Note: the PDK is modified. The flow below ran on IHP SG13G2 with a modified .lib file, in which the cells' delays, pin capacitances and power were randomly rescaled. The results are therefore not those of the original IHP SG13G2. The other PDK files (.lef, .gds, wire RC) are unchanged.

File: config.mk
export PLATFORM = ihp-sg13g2
export DESIGN_NAME = flash_read_arbiter
export DESIGN_NICKNAME = d
export VERILOG_FILES = /design/src/rtl/flash_read_arbiter.sv
export SDC_FILE = /design/constraint.sdc
export NUM_CORES = 1
export LEC_CHECK = 0
export ABC_AREA = 1
export BUFFER_PORTS_ARGS = -buffer_cell sg13g2_buf_2
export CAP_MARGIN = 20
export CORE_AREA = 18 18 137 140
export CTS_BUF_LIST = sg13g2_buf_8
export DETAILED_ROUTE_END_ITERATION = 7
export DIE_AREA = 0 0 155 158
export LIB_FILES = /design/modified/sg13g2_stdcell_typ_1p20V_25C.lib
export PLACE_DENSITY_LB_ADDON = 0.15
export SYNTH_ARGS = -nofsm -noshare
export SYNTH_HDL_FRONTEND = slang
export SYNTH_SLANG_ARGS = --single-unit
export TNS_END_PERCENT = 10
File: constraint.sdc
create_clock -name CLK -period 1.15 [get_ports CLK]
set_clock_uncertainty 0.05 [all_clocks]
set_input_delay 0.2875 -clock CLK [delete_from_list [all_inputs] [get_ports CLK]]
set_output_delay 0.2875 -clock CLK [all_outputs]
set_load 0.1 [all_outputs]
File: src/rtl/flash_read_arbiter.sv
// Arbitrates the shared SPI flash read engine between icache and dcache misses,
// with an icache starvation guard, a WAIT watchdog and discard of withdrawn requests.
module flash_read_arbiter #(
    parameter int ADDR_W       = 20,
    parameter int DATA_W       = 32,
    parameter int STARVE_LIMIT = 4,
    parameter int TIMEOUT      = 200
) (
    input  logic              CLK,
    input  logic              reset,
    input  logic              icache_miss,
    input  logic [ADDR_W-1:0] icache_addr,
    input  logic              dcache_miss,
    input  logic [ADDR_W-1:0] dcache_addr,
    output logic [1:0]        mode,
    output logic [DATA_W-1:0] rd_data,
    output logic              icache_data_valid,
    output logic              dcache_data_valid,
    output logic              spi_req,
    output logic [ADDR_W-1:0] spi_addr,
    input  logic              spi_ready,
    input  logic              spi_data_valid,
    input  logic [DATA_W-1:0] spi_data,
    output logic              timeout_err
);

    localparam int SW = $clog2(STARVE_LIMIT + 1);

    typedef enum logic [1:0] {IDLE, ISSUE, WAIT, DELIVER} state_t;
    typedef enum logic [1:0] {OWN_NONE = 2'd0, OWN_D = 2'd1, OWN_I = 2'd2} owner_t;

    state_t          state_q, state_d;
    owner_t          owner_q, mask_q;
    logic [SW-1:0]   starve_q;
    logic [7:0]      wd_q;
    logic            elig_i, elig_d, grant_i, grant_d;
    logic            owner_miss, timeout_hit, starving;

    assign starving    = (starve_q == SW'(STARVE_LIMIT));
    assign timeout_hit = (wd_q == 8'(TIMEOUT - 1));
    assign owner_miss  = (owner_q == OWN_I) ? icache_miss : dcache_miss;

    // dcache has priority unless icache has been starved; masked requester sits out one IDLE cycle
    always_comb begin
        elig_i  = icache_miss && (mask_q != OWN_I);
        elig_d  = dcache_miss && (mask_q != OWN_D);
        grant_i = 1'b0;
        grant_d = 1'b0;
        if (state_q == IDLE) begin
            if (elig_i && (starving || !elig_d))
                grant_i = 1'b1;
            else if (elig_d)
                grant_d = 1'b1;
        end
    end

    always_ff @(posedge CLK) begin
        if (reset)
            state_q <= IDLE;
        else
            state_q <= state_d;
    end

    always_comb begin
        state_d = state_q;
        case (state_q)
            IDLE:    if (grant_i || grant_d) state_d = ISSUE;
            ISSUE: begin
                // an accepted handshake cannot be recalled; withdrawal only counts before acceptance
                if (spi_ready)        state_d = WAIT;
                else if (!owner_miss) state_d = IDLE;
            end
            WAIT: begin
                if (spi_data_valid)   state_d = owner_miss ? DELIVER : IDLE;
                else if (timeout_hit) state_d = IDLE;
            end
            DELIVER: state_d = IDLE;
            default: state_d = IDLE;
        endcase
    end

    always_ff @(posedge CLK) begin
        if (reset) begin
            owner_q     <= OWN_NONE;
            mask_q      <= OWN_NONE;
            starve_q    <= '0;
            wd_q        <= '0;
            spi_addr    <= '0;
            rd_data     <= '0;
            timeout_err <= 1'b0;
        end else begin
            timeout_err <= (state_q == WAIT) && !spi_data_valid && timeout_hit;
            case (state_q)
                IDLE: begin
                    mask_q <= OWN_NONE;
                    wd_q   <= '0;
                    if (grant_i) begin
                        owner_q  <= OWN_I;
                        spi_addr <= icache_addr;
                        starve_q <= '0;
                    end else if (grant_d) begin
                        owner_q  <= OWN_D;
                        spi_addr <= dcache_addr;
                        if (icache_miss && !starving)
                            starve_q <= starve_q + SW'(1);
                    end
                end
                ISSUE: wd_q <= '0;
                WAIT: begin
                    wd_q <= wd_q + 8'd1;
                    if (spi_data_valid)
                        rd_data <= spi_data;
                end
                DELIVER: mask_q <= owner_q;
                default: ;
            endcase
        end
    end

    always_comb begin
        mode              = (state_q == IDLE) ? 2'd0 : owner_q;
        spi_req           = (state_q == ISSUE);
        icache_data_valid = (state_q == DELIVER) && (owner_q == OWN_I);
        dcache_data_valid = (state_q == DELIVER) && (owner_q == OWN_D);
    end

endmodule
File: ihp-sg13g2_excerpts/config.mk
# Excerpt of ihp-sg13g2/config.mk
# The design's config.mk overrides what is set with ?=.
export DONT_USE_CELLS += \
sg13g2_lgcp_1 \
sg13g2_sighold \
sg13g2_slgcp_1 \
sg13g2_dfrbp_2
export CORE_MARGIN ?= 17.5
export PLACE_DENSITY ?= 0.65
export MIN_ROUTING_LAYER    ?= Metal2
export MAX_ROUTING_LAYER    ?= Metal5
File: ihp-sg13g2_excerpts/tech.lef
# Excerpt of ihp-sg13g2/lef/sg13g2_tech.lef
LAYER Metal2
  TYPE ROUTING ;
  DIRECTION VERTICAL ;
  PITCH 0.48 ;
  WIDTH 0.20 ;
END Metal2
LAYER Metal3
  TYPE ROUTING ;
  DIRECTION HORIZONTAL ;
  PITCH 0.42 ;
  WIDTH 0.20 ;
END Metal3
LAYER Metal4
  TYPE ROUTING ;
  DIRECTION VERTICAL ;
  PITCH 0.48 ;
  WIDTH 0.20 ;
END Metal4
LAYER Metal5
  TYPE ROUTING ;
  DIRECTION HORIZONTAL ;
  PITCH 0.42 ;
  WIDTH 0.20 ;
END Metal5
# Excerpt of ihp-sg13g2/lef/sg13g2_stdcell.lef
SITE CoreSite
  CLASS CORE ;
  SIZE 0.48 BY 3.78 ;
END CoreSite
File: ihp-sg13g2_excerpts/setRC.tcl
# Excerpt of ihp-sg13g2/setRC.tcl
# Resistance in kohm and capacitance in pF, per um of wire. Final timing uses extracted values instead.
set_layer_rc -layer Metal2 -resistance 2.53519E-03 -capacitance 1.69121E-04
set_layer_rc -layer Metal3 -resistance 1.54329E-03 -capacitance 1.82832E-04
set_layer_rc -layer Metal4 -resistance 6.31424E-04 -capacitance 1.66454E-04
set_layer_rc -layer Metal5 -resistance 6.84051E-04 -capacitance 8.57431E-05
set_wire_rc -signal -resistance 2.07259E-03 -capacitance 1.73072E-04
set_wire_rc -clock -resistance 2.48603E-03 -capacitance 1.44812E-04
File: ihp-sg13g2_excerpts/modified/cells.lib
/* Modified .lib (not the original IHP SG13G2 values) */
/* An excerpt, not the whole library; the values are the modified ones that the flow read. Cells:
   for some kinds of gate, the type with the most total area after synthesis of run 1. Some cells of
   the worst setup path after synthesis of run 1 are included. Some of that path's arcs have their
   delay table, with only the index points near the path's slews and loads. The other tables are
   samples, cut to their first index points. Other cells, attributes and tables are omitted. */
/* /design/modified/sg13g2_stdcell_typ_1p20V_25C.lib (modified) */
library (sg13g2_stdcell_typ_1p20V_25C) {
  delay_model : table_lookup;
  capacitive_load_unit (1,pf);
  leakage_power_unit : "1pW";
  time_unit : "1ns";
  voltage_unit : "1V";
  nom_voltage : 1.2;
  power_lut_template (POWER_7x7ds1) {
    variable_1 : input_transition_time;
    variable_2 : total_output_net_capacitance;
  }
  lu_table_template (TIMING_DELAY_7x7ds1) {
    variable_1 : input_net_transition;
    variable_2 : total_output_net_capacitance;
  }
  power_lut_template (passive_POWER_7x1ds1) {
    variable_1 : input_transition_time;
  }
  cell (sg13g2_a21oi_1) {
    area : 9.072;
    cell_leakage_power : 167.136;
    pin (Y) {
      direction : "output";
      function : "!((A1*A2)+B1)";
      max_capacitance : 0.3;
      timing () {
        related_pin : "A1";
        timing_sense : negative_unate;
        timing_type : combinational;
        cell_rise (TIMING_DELAY_7x7ds1) {
          index_1 ("0.0186, 0.0966");
          index_2 ("0.001, 0.0234");
          values ( \
            "0.0591069, 0.225166", \
            "0.0915362, 0.266064" \
          );
        }
      }
    }
    pin (A1) {
      direction : "input";
      capacitance : 0.00355643;
    }
    pin (A2) {
      direction : "input";
      capacitance : 0.0035984;
    }
    pin (B1) {
      direction : "input";
      capacitance : 0.00339638;
    }
  }
  cell (sg13g2_and3_1) {
    area : 12.7008;
    cell_leakage_power : 365.188;
    pin (X) {
      direction : "output";
      function : "(A*B*C)";
      max_capacitance : 0.3;
      timing () {
        related_pin : "A";
        timing_sense : positive_unate;
        timing_type : combinational;
        cell_rise (TIMING_DELAY_7x7ds1) {
          index_1 ("0.0186, 0.0966");
          index_2 ("0.001, 0.0234, 0.039");
          values ( \
            "0.0997894, 0.183714, 0.232513", \
            "0.135087, 0.219578, 0.268697" \
          );
        }
      }
    }
    pin (A) {
      direction : "input";
      capacitance : 0.00233286;
    }
    pin (B) {
      direction : "input";
      capacitance : 0.00231326;
    }
    pin (C) {
      direction : "input";
      capacitance : 0.00232068;
    }
  }
  cell (sg13g2_buf_8) {
    area : 23.5872;
    cell_leakage_power : 1676.31;
    pin (X) {
      direction : "output";
      function : "A";
      max_capacitance : 2.4;
      timing () {
        related_pin : "A";
        timing_sense : positive_unate;
        timing_type : combinational;
        cell_rise (TIMING_DELAY_7x7ds1) {
          index_1 ("0.0186, 0.0966");
          index_2 ("0.001, 0.1872");
          values ( \
            "0.0502834, 0.11584", \
            "0.0843107, 0.150926" \
          );
        }
      }
    }
    pin (A) {
      direction : "input";
      capacitance : 0.00907973;
    }
  }
  cell (sg13g2_dfrbpq_1) {
    area : 48.9888;
    cell_leakage_power : 1072.08;
    pin (Q) {
      direction : "output";
      function : "IQ";
      max_capacitance : 0.3;
      timing () {
        related_pin : "CLK";
        timing_sense : non_unate;
        timing_type : rising_edge;
        cell_rise (TIMING_DELAY_7x7ds1) {
          index_1 ("0.0186, 0.0966, 0.174");
          index_2 ("0.0234, 0.039");
          values ( \
            "0.31461, 0.376118", \
            "0.368777, 0.43045", \
            "0.405055, 0.466713" \
          );
        }
      }
    }
    pin (CLK) {
      direction : "input";
      capacitance : 0.00335131;
      internal_power () {
        rise_power (passive_POWER_7x1ds1) {
          index_1 ("0.0186, 0.0966");
          values ( \
            "0.00994212, 0.00959445" \
          );
        }
      }
    }
    pin (D) {
      direction : "input";
      capacitance : 0.00171774;
    }
    pin (RESET_B) {
      direction : "input";
      capacitance : 0.00615486;
    }
    ff (IQ,IQN) {
      clear : "RESET_B'";
      clocked_on : "CLK";
      next_state : "D";
    }
  }
  cell (sg13g2_inv_1) {
    area : 5.4432;
    cell_leakage_power : 143.017;
    pin (Y) {
      direction : "output";
      function : "!(A)";
      max_capacitance : 0.3;
      timing () {
        related_pin : "A";
        timing_sense : negative_unate;
        timing_type : combinational;
        cell_fall (TIMING_DELAY_7x7ds1) {
          index_1 ("0.0966, 0.174");
          index_2 ("0.001, 0.0234, 0.039");
          values ( \
            "0.0507958, 0.150848, 0.199017", \
            "0.0645207, 0.194426, 0.2511" \
          );
        }
      }
    }
    pin (A) {
      direction : "input";
      capacitance : 0.00275275;
    }
  }
  cell (sg13g2_inv_2) {
    area : 7.2576;
    pin (Y) {
      direction : "output";
      function : "!(A)";
      max_capacitance : 0.6;
      timing () {
        related_pin : "A";
        timing_sense : negative_unate;
        timing_type : combinational;
        cell_fall (TIMING_DELAY_7x7ds1) {
          index_1 ("0.174, 0.3294, 0.6408");
          index_2 ("0.001, 0.0468");
          values ( \
            "0.0549916, 0.193523", \
            "0.069034, 0.258401", \
            "0.0880594, 0.354278" \
          );
        }
      }
    }
    pin (A) {
      direction : "input";
      capacitance : 0.00544788;
    }
  }
  cell (sg13g2_nand2_1) {
    area : 7.2576;
    cell_leakage_power : 147.867;
    pin (Y) {
      direction : "output";
      function : "!(A*B)";
      max_capacitance : 0.3;
      timing () {
        related_pin : "A";
        timing_sense : negative_unate;
        timing_type : combinational;
        cell_rise (TIMING_DELAY_7x7ds1) {
          index_1 ("0.0186, 0.0966");
          index_2 ("0.001, 0.0234, 0.039");
          values ( \
            "0.0311237, 0.118999, 0.178232", \
            "0.0598767, 0.177433, 0.238779" \
          );
        }
      }
    }
    pin (A) {
      direction : "input";
      capacitance : 0.00297251;
    }
    pin (B) {
      direction : "input";
      capacitance : 0.00306746;
    }
  }
  cell (sg13g2_nor2_1) {
    area : 7.2576;
    cell_leakage_power : 125.214;
    pin (Y) {
      direction : "output";
      function : "!(A+B)";
      max_capacitance : 0.3;
      internal_power () {
        related_pin : "B";
        rise_power (POWER_7x7ds1) {
          index_1 ("0.0186, 0.0966");
          index_2 ("0.001, 0.0234");
          values ( \
            "0.00240467, 0.00285444", \
            "0.00231487, 0.00258177" \
          );
        }
      }
    }
    pin (A) {
      direction : "input";
      capacitance : 0.00294946;
    }
    pin (B) {
      direction : "input";
      capacitance : 0.00283149;
    }
  }
  cell (sg13g2_nor3_1) {
    area : 9.072;
    pin (Y) {
      direction : "output";
      function : "!(A+B+C)";
      max_capacitance : 0.3;
      timing () {
        related_pin : "C";
        timing_sense : negative_unate;
        timing_type : combinational;
        cell_rise (TIMING_DELAY_7x7ds1) {
          index_1 ("0.0186, 0.0966, 0.174");
          index_2 ("0.0648, 0.108, 0.18");
          values ( \
            "0.556269, 0.895858, 1.46227", \
            "0.583784, 0.924678, 1.49031", \
            "0.610998, 0.95112, 1.51789" \
          );
        }
      }
    }
    pin (A) {
      direction : "input";
      capacitance : 0.00292065;
    }
    pin (B) {
      direction : "input";
      capacitance : 0.00293159;
    }
    pin (C) {
      direction : "input";
      capacitance : 0.0028118;
    }
  }
  cell (sg13g2_o21ai_1) {
    area : 9.072;
    cell_leakage_power : 271.01;
    pin (Y) {
      direction : "output";
      function : "!((A1+A2)*B1)";
      max_capacitance : 0.3;
      timing () {
        related_pin : "A1";
        timing_sense : negative_unate;
        timing_type : combinational;
        cell_rise (TIMING_DELAY_7x7ds1) {
          index_1 ("0.0186, 0.0966, 0.174");
          index_2 ("0.001, 0.0234, 0.039");
          values ( \
            "0.0655047, 0.219154, 0.324364", \
            "0.0934413, 0.250911, 0.356399", \
            "0.111606, 0.27809, 0.383963" \
          );
        }
      }
      internal_power () {
        related_pin : "B1";
        rise_power (POWER_7x7ds1) {
          index_1 ("0.0186, 0.0966");
          index_2 ("0.001, 0.0234");
          values ( \
            "0.00126008, 0.0016422", \
            "0.00114597, 0.00146658" \
          );
        }
      }
    }
    pin (A1) {
      direction : "input";
      capacitance : 0.00306811;
    }
    pin (A2) {
      direction : "input";
      capacitance : 0.00303995;
    }
    pin (B1) {
      direction : "input";
      capacitance : 0.00292076;
    }
  }
  cell (sg13g2_tiehi) {
    area : 7.2576;
    cell_leakage_power : 81.2925;
    pin (L_HI) {
      direction : "output";
      function : "1";
    }
  }
  cell (sg13g2_xnor2_1) {
    area : 14.5152;
    cell_leakage_power : 518.08;
    pin (Y) {
      direction : "output";
      function : "!(A^B)";
      max_capacitance : 0.3;
      timing () {
        related_pin : "A";
        timing_sense : non_unate;
        timing_type : combinational;
        cell_rise (TIMING_DELAY_7x7ds1) {
          index_1 ("0.0186, 0.0966, 0.174");
          index_2 ("0.001, 0.0234");
          values ( \
            "0.0750666, 0.257253", \
            "0.113074, 0.301645", \
            "0.136685, 0.339986" \
          );
        }
      }
    }
    pin (A) {
      direction : "input";
      capacitance : 0.00522826;
    }
    pin (B) {
      direction : "input";
      capacitance : 0.00473213;
    }
  }
}
Results with the modified .lib:
### Cells and area after synthesis of run 1, for the excerpt's cell types

Instances and area:

| cell | number | area of all instances (um^2) |
|---|---|---|
| dfrbpq_1 | 70 | 3,429.2 |
| nor2_1 | 70 | 508.0 |
| nor3_1 | 42 | 381.0 |
| o21ai_1 | 40 | 362.9 |
| a21oi_1 | 36 | 326.6 |
| inv_1 | 52 | 283.0 |
| nand2_1 | 29 | 210.5 |
| buf_8 | 5 | 117.9 |
| inv_2 | 5 | 36.3 |
| and3_1 | 2 | 25.4 |
| xnor2_1 | 1 | 14.5 |
| tiehi | 1 | 7.3 |
| other types (13) | 82 | 919.7 |
| all cells | 435 | 6,622.4 |

### Slew, load and delay along the worst setup path after synthesis of run 1

Ideal clock, no wire load.

| start of the path | value |
|---|---|
| path kind | reg-to-output |
| launch clock arrival | 0.0000 ns |

Arc by arc:

| cell | timing arc | edge in and out | input transition (ns) | load capacitance (pF) | arc delay (ns) |
|---|---|---|---|---|---|
| dfrbpq_1 | CLK to Q | rise to rise | 0.0000 | 0.0306 | 0.3299 |
| inv_2 | A to Y | rise to fall | 0.1871 | 0.0146 | 0.0986 |
| nor2_1 | A to Y | fall to rise | 0.0715 | 0.0168 | 0.1388 |
| inv_1 | A to Y | rise to fall | 0.1416 | 0.0083 | 0.0972 |
| nor3_1 | C to Y | fall to rise | 0.0692 | 0.1000 | 0.8515 |

| at the end point | value |
|---|---|
| data arrival time | 1.5160 ns |
| data required time | 0.8125 ns |
| slack | -0.7035 ns |

Results with the modified .lib:
==> results of run 1 <==
-- logic make-up after synthesis --
logic type,Yosys count
XOR/XNOR,2
flip-flops,70
buffers and inverters,81
AO/OA/AOI/OAI,80
AND/OR/NAND/NOR,201
other,1
-- layout make-up --
class | instances | area [um2]
clock buffer | 17 | 401
clock inverter | 10 | 54.4
fill | 745 | 4530
inverter | 58 | 350
multi-input combinational | 283 | 2660
sequential | 70 | 3440
tie | 70 | 508
timing repair buffer | 243 | 2400
-- critical path, stage by stage (launching register included) --
cell,delay (ns)
dfrbpq_2,0.29
inv_2,0.06
buf_2,0.08
nor2_2,0.06
inv_2,0.06
buf_2,0.08
nor2b_2,0.06
buf_8,0.10
-- registers in the layout, summed over array words and instances, names as in the netlist --
signal and cells:
state_q 2, mask_q 2, timeout_err 1, wd_q 8, spi_addr 20, starve_q 3, owner_q 2, rd_data 32
-- synth_stat cells (all sizes together), types with 2 or more instances --
| cell | number |
|---|---|
| a21oi | 36 |
| a22oi | 4 |
| and3 | 2 |
| buf | 23 |
| dfrbpq | 70 |
| inv | 58 |
| nand2 | 32 |
| nor2 | 78 |
| nor2b | 25 |
| nor3 | 60 |
| nor4 | 2 |
| o21ai | 40 |
-- power by group through the flow --
stage	combinational, mW	clock (mW)	sequential [mW]
floorplan	0.486	0	3.65
global placement	1.27	0	3.23
detailed placement	1.29	0	3.23
CTS	1.35	1.75	3.21
global route	1.48	1.87	3.21
finish	1.39	1.71	3.20
-- final timing paths --
path / startpoint / end / cells past startpoint
worst max-delay path: state_q[1]$_SDFFE_PP0P_ / icache_data_valid / 7
worst min-delay path: spi_data[23] / rd_data[23]$_SDFFE_PP0P_ / 3
worst max register to register: state_q[1]$_SDFFE_PP0P_ / spi_addr[10]$_SDFFE_PP0P_ / 10
worst min register to register: wd_q[5]$_SDFFE_PP0P_ / wd_q[5]$_SDFFE_PP0P_ / 2
-- metrics by stage --
stage	total power, mW	utilization, %	setup slack [ns]
after floorplan	4.14	-	-0.187
after global placement	4.50	63.0	-0.109
after detailed placement	4.52	63.0	-0.151
after CTS	6.30	67.6	-0.146
after global routing	6.56	68.4	-0.251
final	6.30	68.4	-0.178
-- repair_timing --
| item | 4_1_cts | 5_1_grt |
|---|---|---|
| hold buffers | 0 | 0 |
| endpoints found under the setup margin | 62 | 70 |
| endpoints found under the hold margin | 0 | 0 |
| pin swaps | 10 | 6 |
| gates resized for setup | 23 | 22 |
| setup buffers | 13 | 3 |
| cloned | 0 | 0 |
-- per-layer routing --
layer	vias up	track usage (%)	wire length, um
Metal1	2012	-	-
Metal5	-	0	0
Metal3	68	12.1	6000
Metal4	0	0.0386	325
Metal2	1595	23.0	8660
==> results.cfg, run 1 <==
[run_status]
status = complete, but fails checks
failed_checks = max-fanout violations, negative setup slack

[final_layout]
layout.nets = 821
final_cell_area_um2 = 9810
instances_no_fill = 751
layout_common_cells = 156 x buf_2, 70 x tiehi, 66 x dfrbpq_1
layout_commonest_cell = buf_2
area_growth_pct = 48.2
drive_gt1_share_pct = 34.1
diodes = 0

[synth]
dominantRegCellSynth = dfrbpq_1
avgSynthCellArea_um2 = 15.2
synth_xor_area_share_pct = 0.438
synth_comb_area_leader = simple AND/OR/NAND/NOR gates
synth_top_area_share_pct = 51.8
synth_area_um2 = 6620
yosys-top-cells-area = dfrbpq_1 52%, nor2_1 7.7%, nor3_1 5.8%
synth_cells = 435
yosysWarnings = 1
ys_types = 25
ys_seq_elements = 70
synthMuxAreaShare_pct = 0
synth_largest_area_cell = dfrbpq_1
synth-compound-area-share_pct = 11.1
ys_seq_area_share_pct = 51.8
synth-simple-area-share_pct = 27.3

[power_and_ir_drop]
p_per_area_nw_per_um2 = 642
clockPowerShare_pct = 27.1
peakVddDrop_v = 0.00842
leakage_nw = 580
swShare_pct = 27.7
p_switching_mw = 1.74
combinationalPowerShare_pct = 22.0
power_frac_seq_pct = 50.9
cell_internal_pwr_mw = 4.55

[floorplan]
fp-row-count = 32
die_h_um = 158
core_um2 = 14300
tap_cells = 0
die_area_um2 = 24500
start_util_pct = 46.2
ioPinCount = 136
die_w_um = 155

[global_route]
grt_remaining_overflow = 0
grtUsageTotal_pct = 8.43
grt_pass1_wl_um = 23400
grt_max_degree = 17
grt_pass1_vias = 3809
antenna_found_initial = 0

[setup_path]
crit_type = reg2out
cp.required_ns = 0.81
crit_arrival_ns = 0.99
reg2reg_slack_ns = -0.16
path_max_fanout = 3
startpoint_type = register
endpoint_kind = primary output

[placement]
routabilityCongestion = 0.540
placed_area_um2 = 9040
portBuffers = 135
post-dp-hpwl_um = 12100
dp_cells = 709

[timing]
worst_slack_ns = -0.178
setup_viol = 67
drv_fanout = 1
finalSetupTns_ns = -5.16
worstMarginPinSlew_ns = 0.202
slew_viol_final = 0
hold_viol = 0
fin_crit_sh_pct = 115
rsz0062_at_grt = yes
slew_headroom_pct = 91.9
hold_ws_ns = 0.231
timing.fmax_ghz = 0.753
layout_min_cycle_time_ns = 1.33

[cts]
cts_buffers = 17
clk_latency_ns = 0.20
cts_root_buffer = buf_8
clk_pin_slew_worst_paths_ns = 0.03
clock_path_buffers = 2
h-tree-depth = 4
cts.sinks = 70
cts_tree = done

[route]
antenna_left = 0
drc_errors = 0
via_count = 3675
dr.pass1.iters = 4
wl_per_cell_um = 20.0
drt-initial-drc-count = 142
wirelength_um = 15000
viasPerCell = 4.89

[run]
cap_violations = 0

[worst_hold_path]
hp-class = in2reg
Power figures use the tool's default switching activity.
==> inputs of run 2 (changes only) <==
Settings changed: CORE_AREA 18 18 137 140 to 20 20 139 142, DIE_AREA 0 0 155 158 to 0 0 159 162.
Results with the modified .lib:
==> results.cfg, run 2 (synthesis gave the netlist of run 1 again) <==
[run_status]
status = complete, but fails checks
failed_checks = max-fanout violations, negative setup slack

[placement]
routabilityCongestion = 0.585
post-dp-hpwl_um = 12200
portBuffers = 135

[timing]
setup_viol = 66
hold_ws_ns = 0.232
timing.fmax_ghz = 0.774
slew_headroom_pct = 91.7
worst_slack_ns = -0.142
finalSetupTns_ns = -4.85
layout_min_cycle_time_ns = 1.29
fin_crit_sh_pct = 112
hold_viol = 0
rsz0062_at_grt = yes
worstMarginPinSlew_ns = 0.208
drv_fanout = 1
slew_viol_final = 0

[setup_path]
slowest_delay_ns = 0.28
critPathTopFamily = buffers and inverters
cpMaxStageDelayCell = dfrbpq_2
cp.required_ns = 0.81
endpoint_kind = primary output
crit_type = reg2out
reg2reg_slack_ns = -0.11
path_max_fanout = 4
crit_end = icache_data_valid
cp-startpoint = state_q[0]$_SDFFE_PP0P_
rr_worst_depth = 9
crit-reg2reg-launch = mask_q[0]$_SDFFE_PP0P_
crit_arrival_ns = 0.95
path_cells = buf_2, inv_4, nor2_2, inv_2, buf_2, nor2b_2, buf_8
rr_endpoint = spi_addr[9]$_SDFFE_PP0P_
cp_num_buf_inv = 5
cp.depth = 7
startpoint_type = register
cpMostUsedCell = buf_2

[floorplan]
core_um2 = 13900
die_w_um = 159
die_area_um2 = 25800
start_util_pct = 47.7
die_h_um = 162
fp-row-count = 31
tap_cells = 0
ioPinCount = 136

[run]
cap_violations = 0

[final_layout]
area_growth_pct = 50.1
fillers = 675
layout.nets = 825
diodes = 0
largest_register = rd_data
reg_top3 = rd_data x32, spi_addr x20, wd_q x8
layout_common_cells = 151 x buf_2, 70 x tiehi, 67 x buf_1
drive_gt1_share_pct = 33.8
largest_reg_flops = 32
layout_commonest_cell = buf_2

[cts]
h-tree-depth = 4
cts_root_buffer = buf_8
cts.sinks = 70
cts_tree = done
clk_latency_ns = 0.20
ctsHoldBuffers = 0
clock_path_buffers = 2
cts_buffers = 17
clk_pin_slew_worst_paths_ns = 0.03

[route]
drt-initial-drc-count = 184
dr.pass1.iters = 4
wl_per_cell_um = 20.1
viasPerCell = 4.86
antenna_left = 0
drc_errors = 0
wirelength_um = 15300
via_count = 3692

[global_route]
grt_pass1_wl_um = 23600
antenna_found_initial = 0
grtUsageTotal_pct = 8.06
grt_remaining_overflow = 0
grt_pass1_vias = 3723
grt_max_degree = 17

[worst_hold_path]
hp-class = in2reg
worstHoldPathCells = 3

[power_and_ir_drop]
swShare_pct = 27.7
power_frac_seq_pct = 50.5
clockPowerShare_pct = 27.4
cell_internal_pwr_mw = 4.58
peakVddDrop_v = 0.0107
p_switching_mw = 1.75
combinationalPowerShare_pct = 22.1
leakage_nw = 548
p_per_area_nw_per_um2 = 637
run 2: what timing repair did:
item	in CTS	in global routing
gates resized for setup	15	24
cloned	0	0
setup endpoints to repair	64	70
setup buffers	12	9
pin swaps	7	9
run 2: how the worst min path moves through the flow:
stage,startpoint,slack [ns],to
global route,spi_data[19],0.22,rd_data[19]$_SDFFE_PP0P_
floorplan,wd_q[5]$_SDFFE_PP0P_,0.31,wd_q[5]$_SDFFE_PP0P_
CTS,spi_data[16],0.21,rd_data[16]$_SDFFE_PP0P_
global placement,wd_q[5]$_SDFFE_PP0P_,0.33,wd_q[5]$_SDFFE_PP0P_
finish,spi_data[4],0.23,rd_data[4]$_SDFFE_PP0P_
detailed placement,wd_q[5]$_SDFFE_PP0P_,0.33,wd_q[5]$_SDFFE_PP0P_
run 2: power groups by stage:
stage / registers [mW] / logic, mW / clock network [mW]
after floorplan: 3.65 / 0.486 / 0
after global placement: 3.22 / 1.30 / 0
after detailed placement: 3.23 / 1.32 / 0
after CTS: 3.20 / 1.37 / 1.79
after global routing: 3.21 / 1.49 / 1.88
final: 3.20 / 1.40 / 1.74
run 2: area by class of cell:
cell class / instances / area (um2) / area share, %
Timing Repair Buffer: 247 / 2510 / 25.3
Clock inverter: 15 / 81.6 / 0.821
Tie cell: 70 / 508 / 5.11
Sequential cell: 70 / 3440 / 34.6
Multi-Input combinational cell: 283 / 2660 / 26.7
Inverter: 58 / 341 / 3.43
Clock buffer: 17 / 401 / 4.03
run 2: tightest hold or removal path, delay by kind of cell:
kind                   cells  cell delay (ns)
AOI/OAI and AO/OA          1             0.06
buffers and inverters      2             0.09
run 2: per-layer routing:
layer   part of all wire [%]  wire length, um  track usage (%)  vias to the layer above
Metal4                   2.7              409            0.125                        0
Metal1                     -                -                -                     2030
Metal3                    41             6240             11.6                       77
Metal5                     0                0                0                        -
Metal2                    56             8630             21.8                     1585
run 2: stage by stage:
| stage | std cells | worst slack, ns | util [%] | cell area [um2] | total power, mW |
|---|---|---|---|---|---|
| 3_3_place_gp | 707 | -0.0984 | 65.4 | 9090 | 4.53 |
| 6_report | 760 | -0.142 | 71.5 | 9940 | 6.33 |
| 5_1_grt | 760 | -0.226 | 71.5 | 9940 | 6.59 |
| 3_5_place_dp | 707 | -0.163 | 65.4 | 9090 | 4.55 |
| 2_1_floorplan | 504 | -0.187 | - | 7150 | 4.14 |
| 4_1_cts | 751 | -0.161 | 70.0 | 9730 | 6.36 |
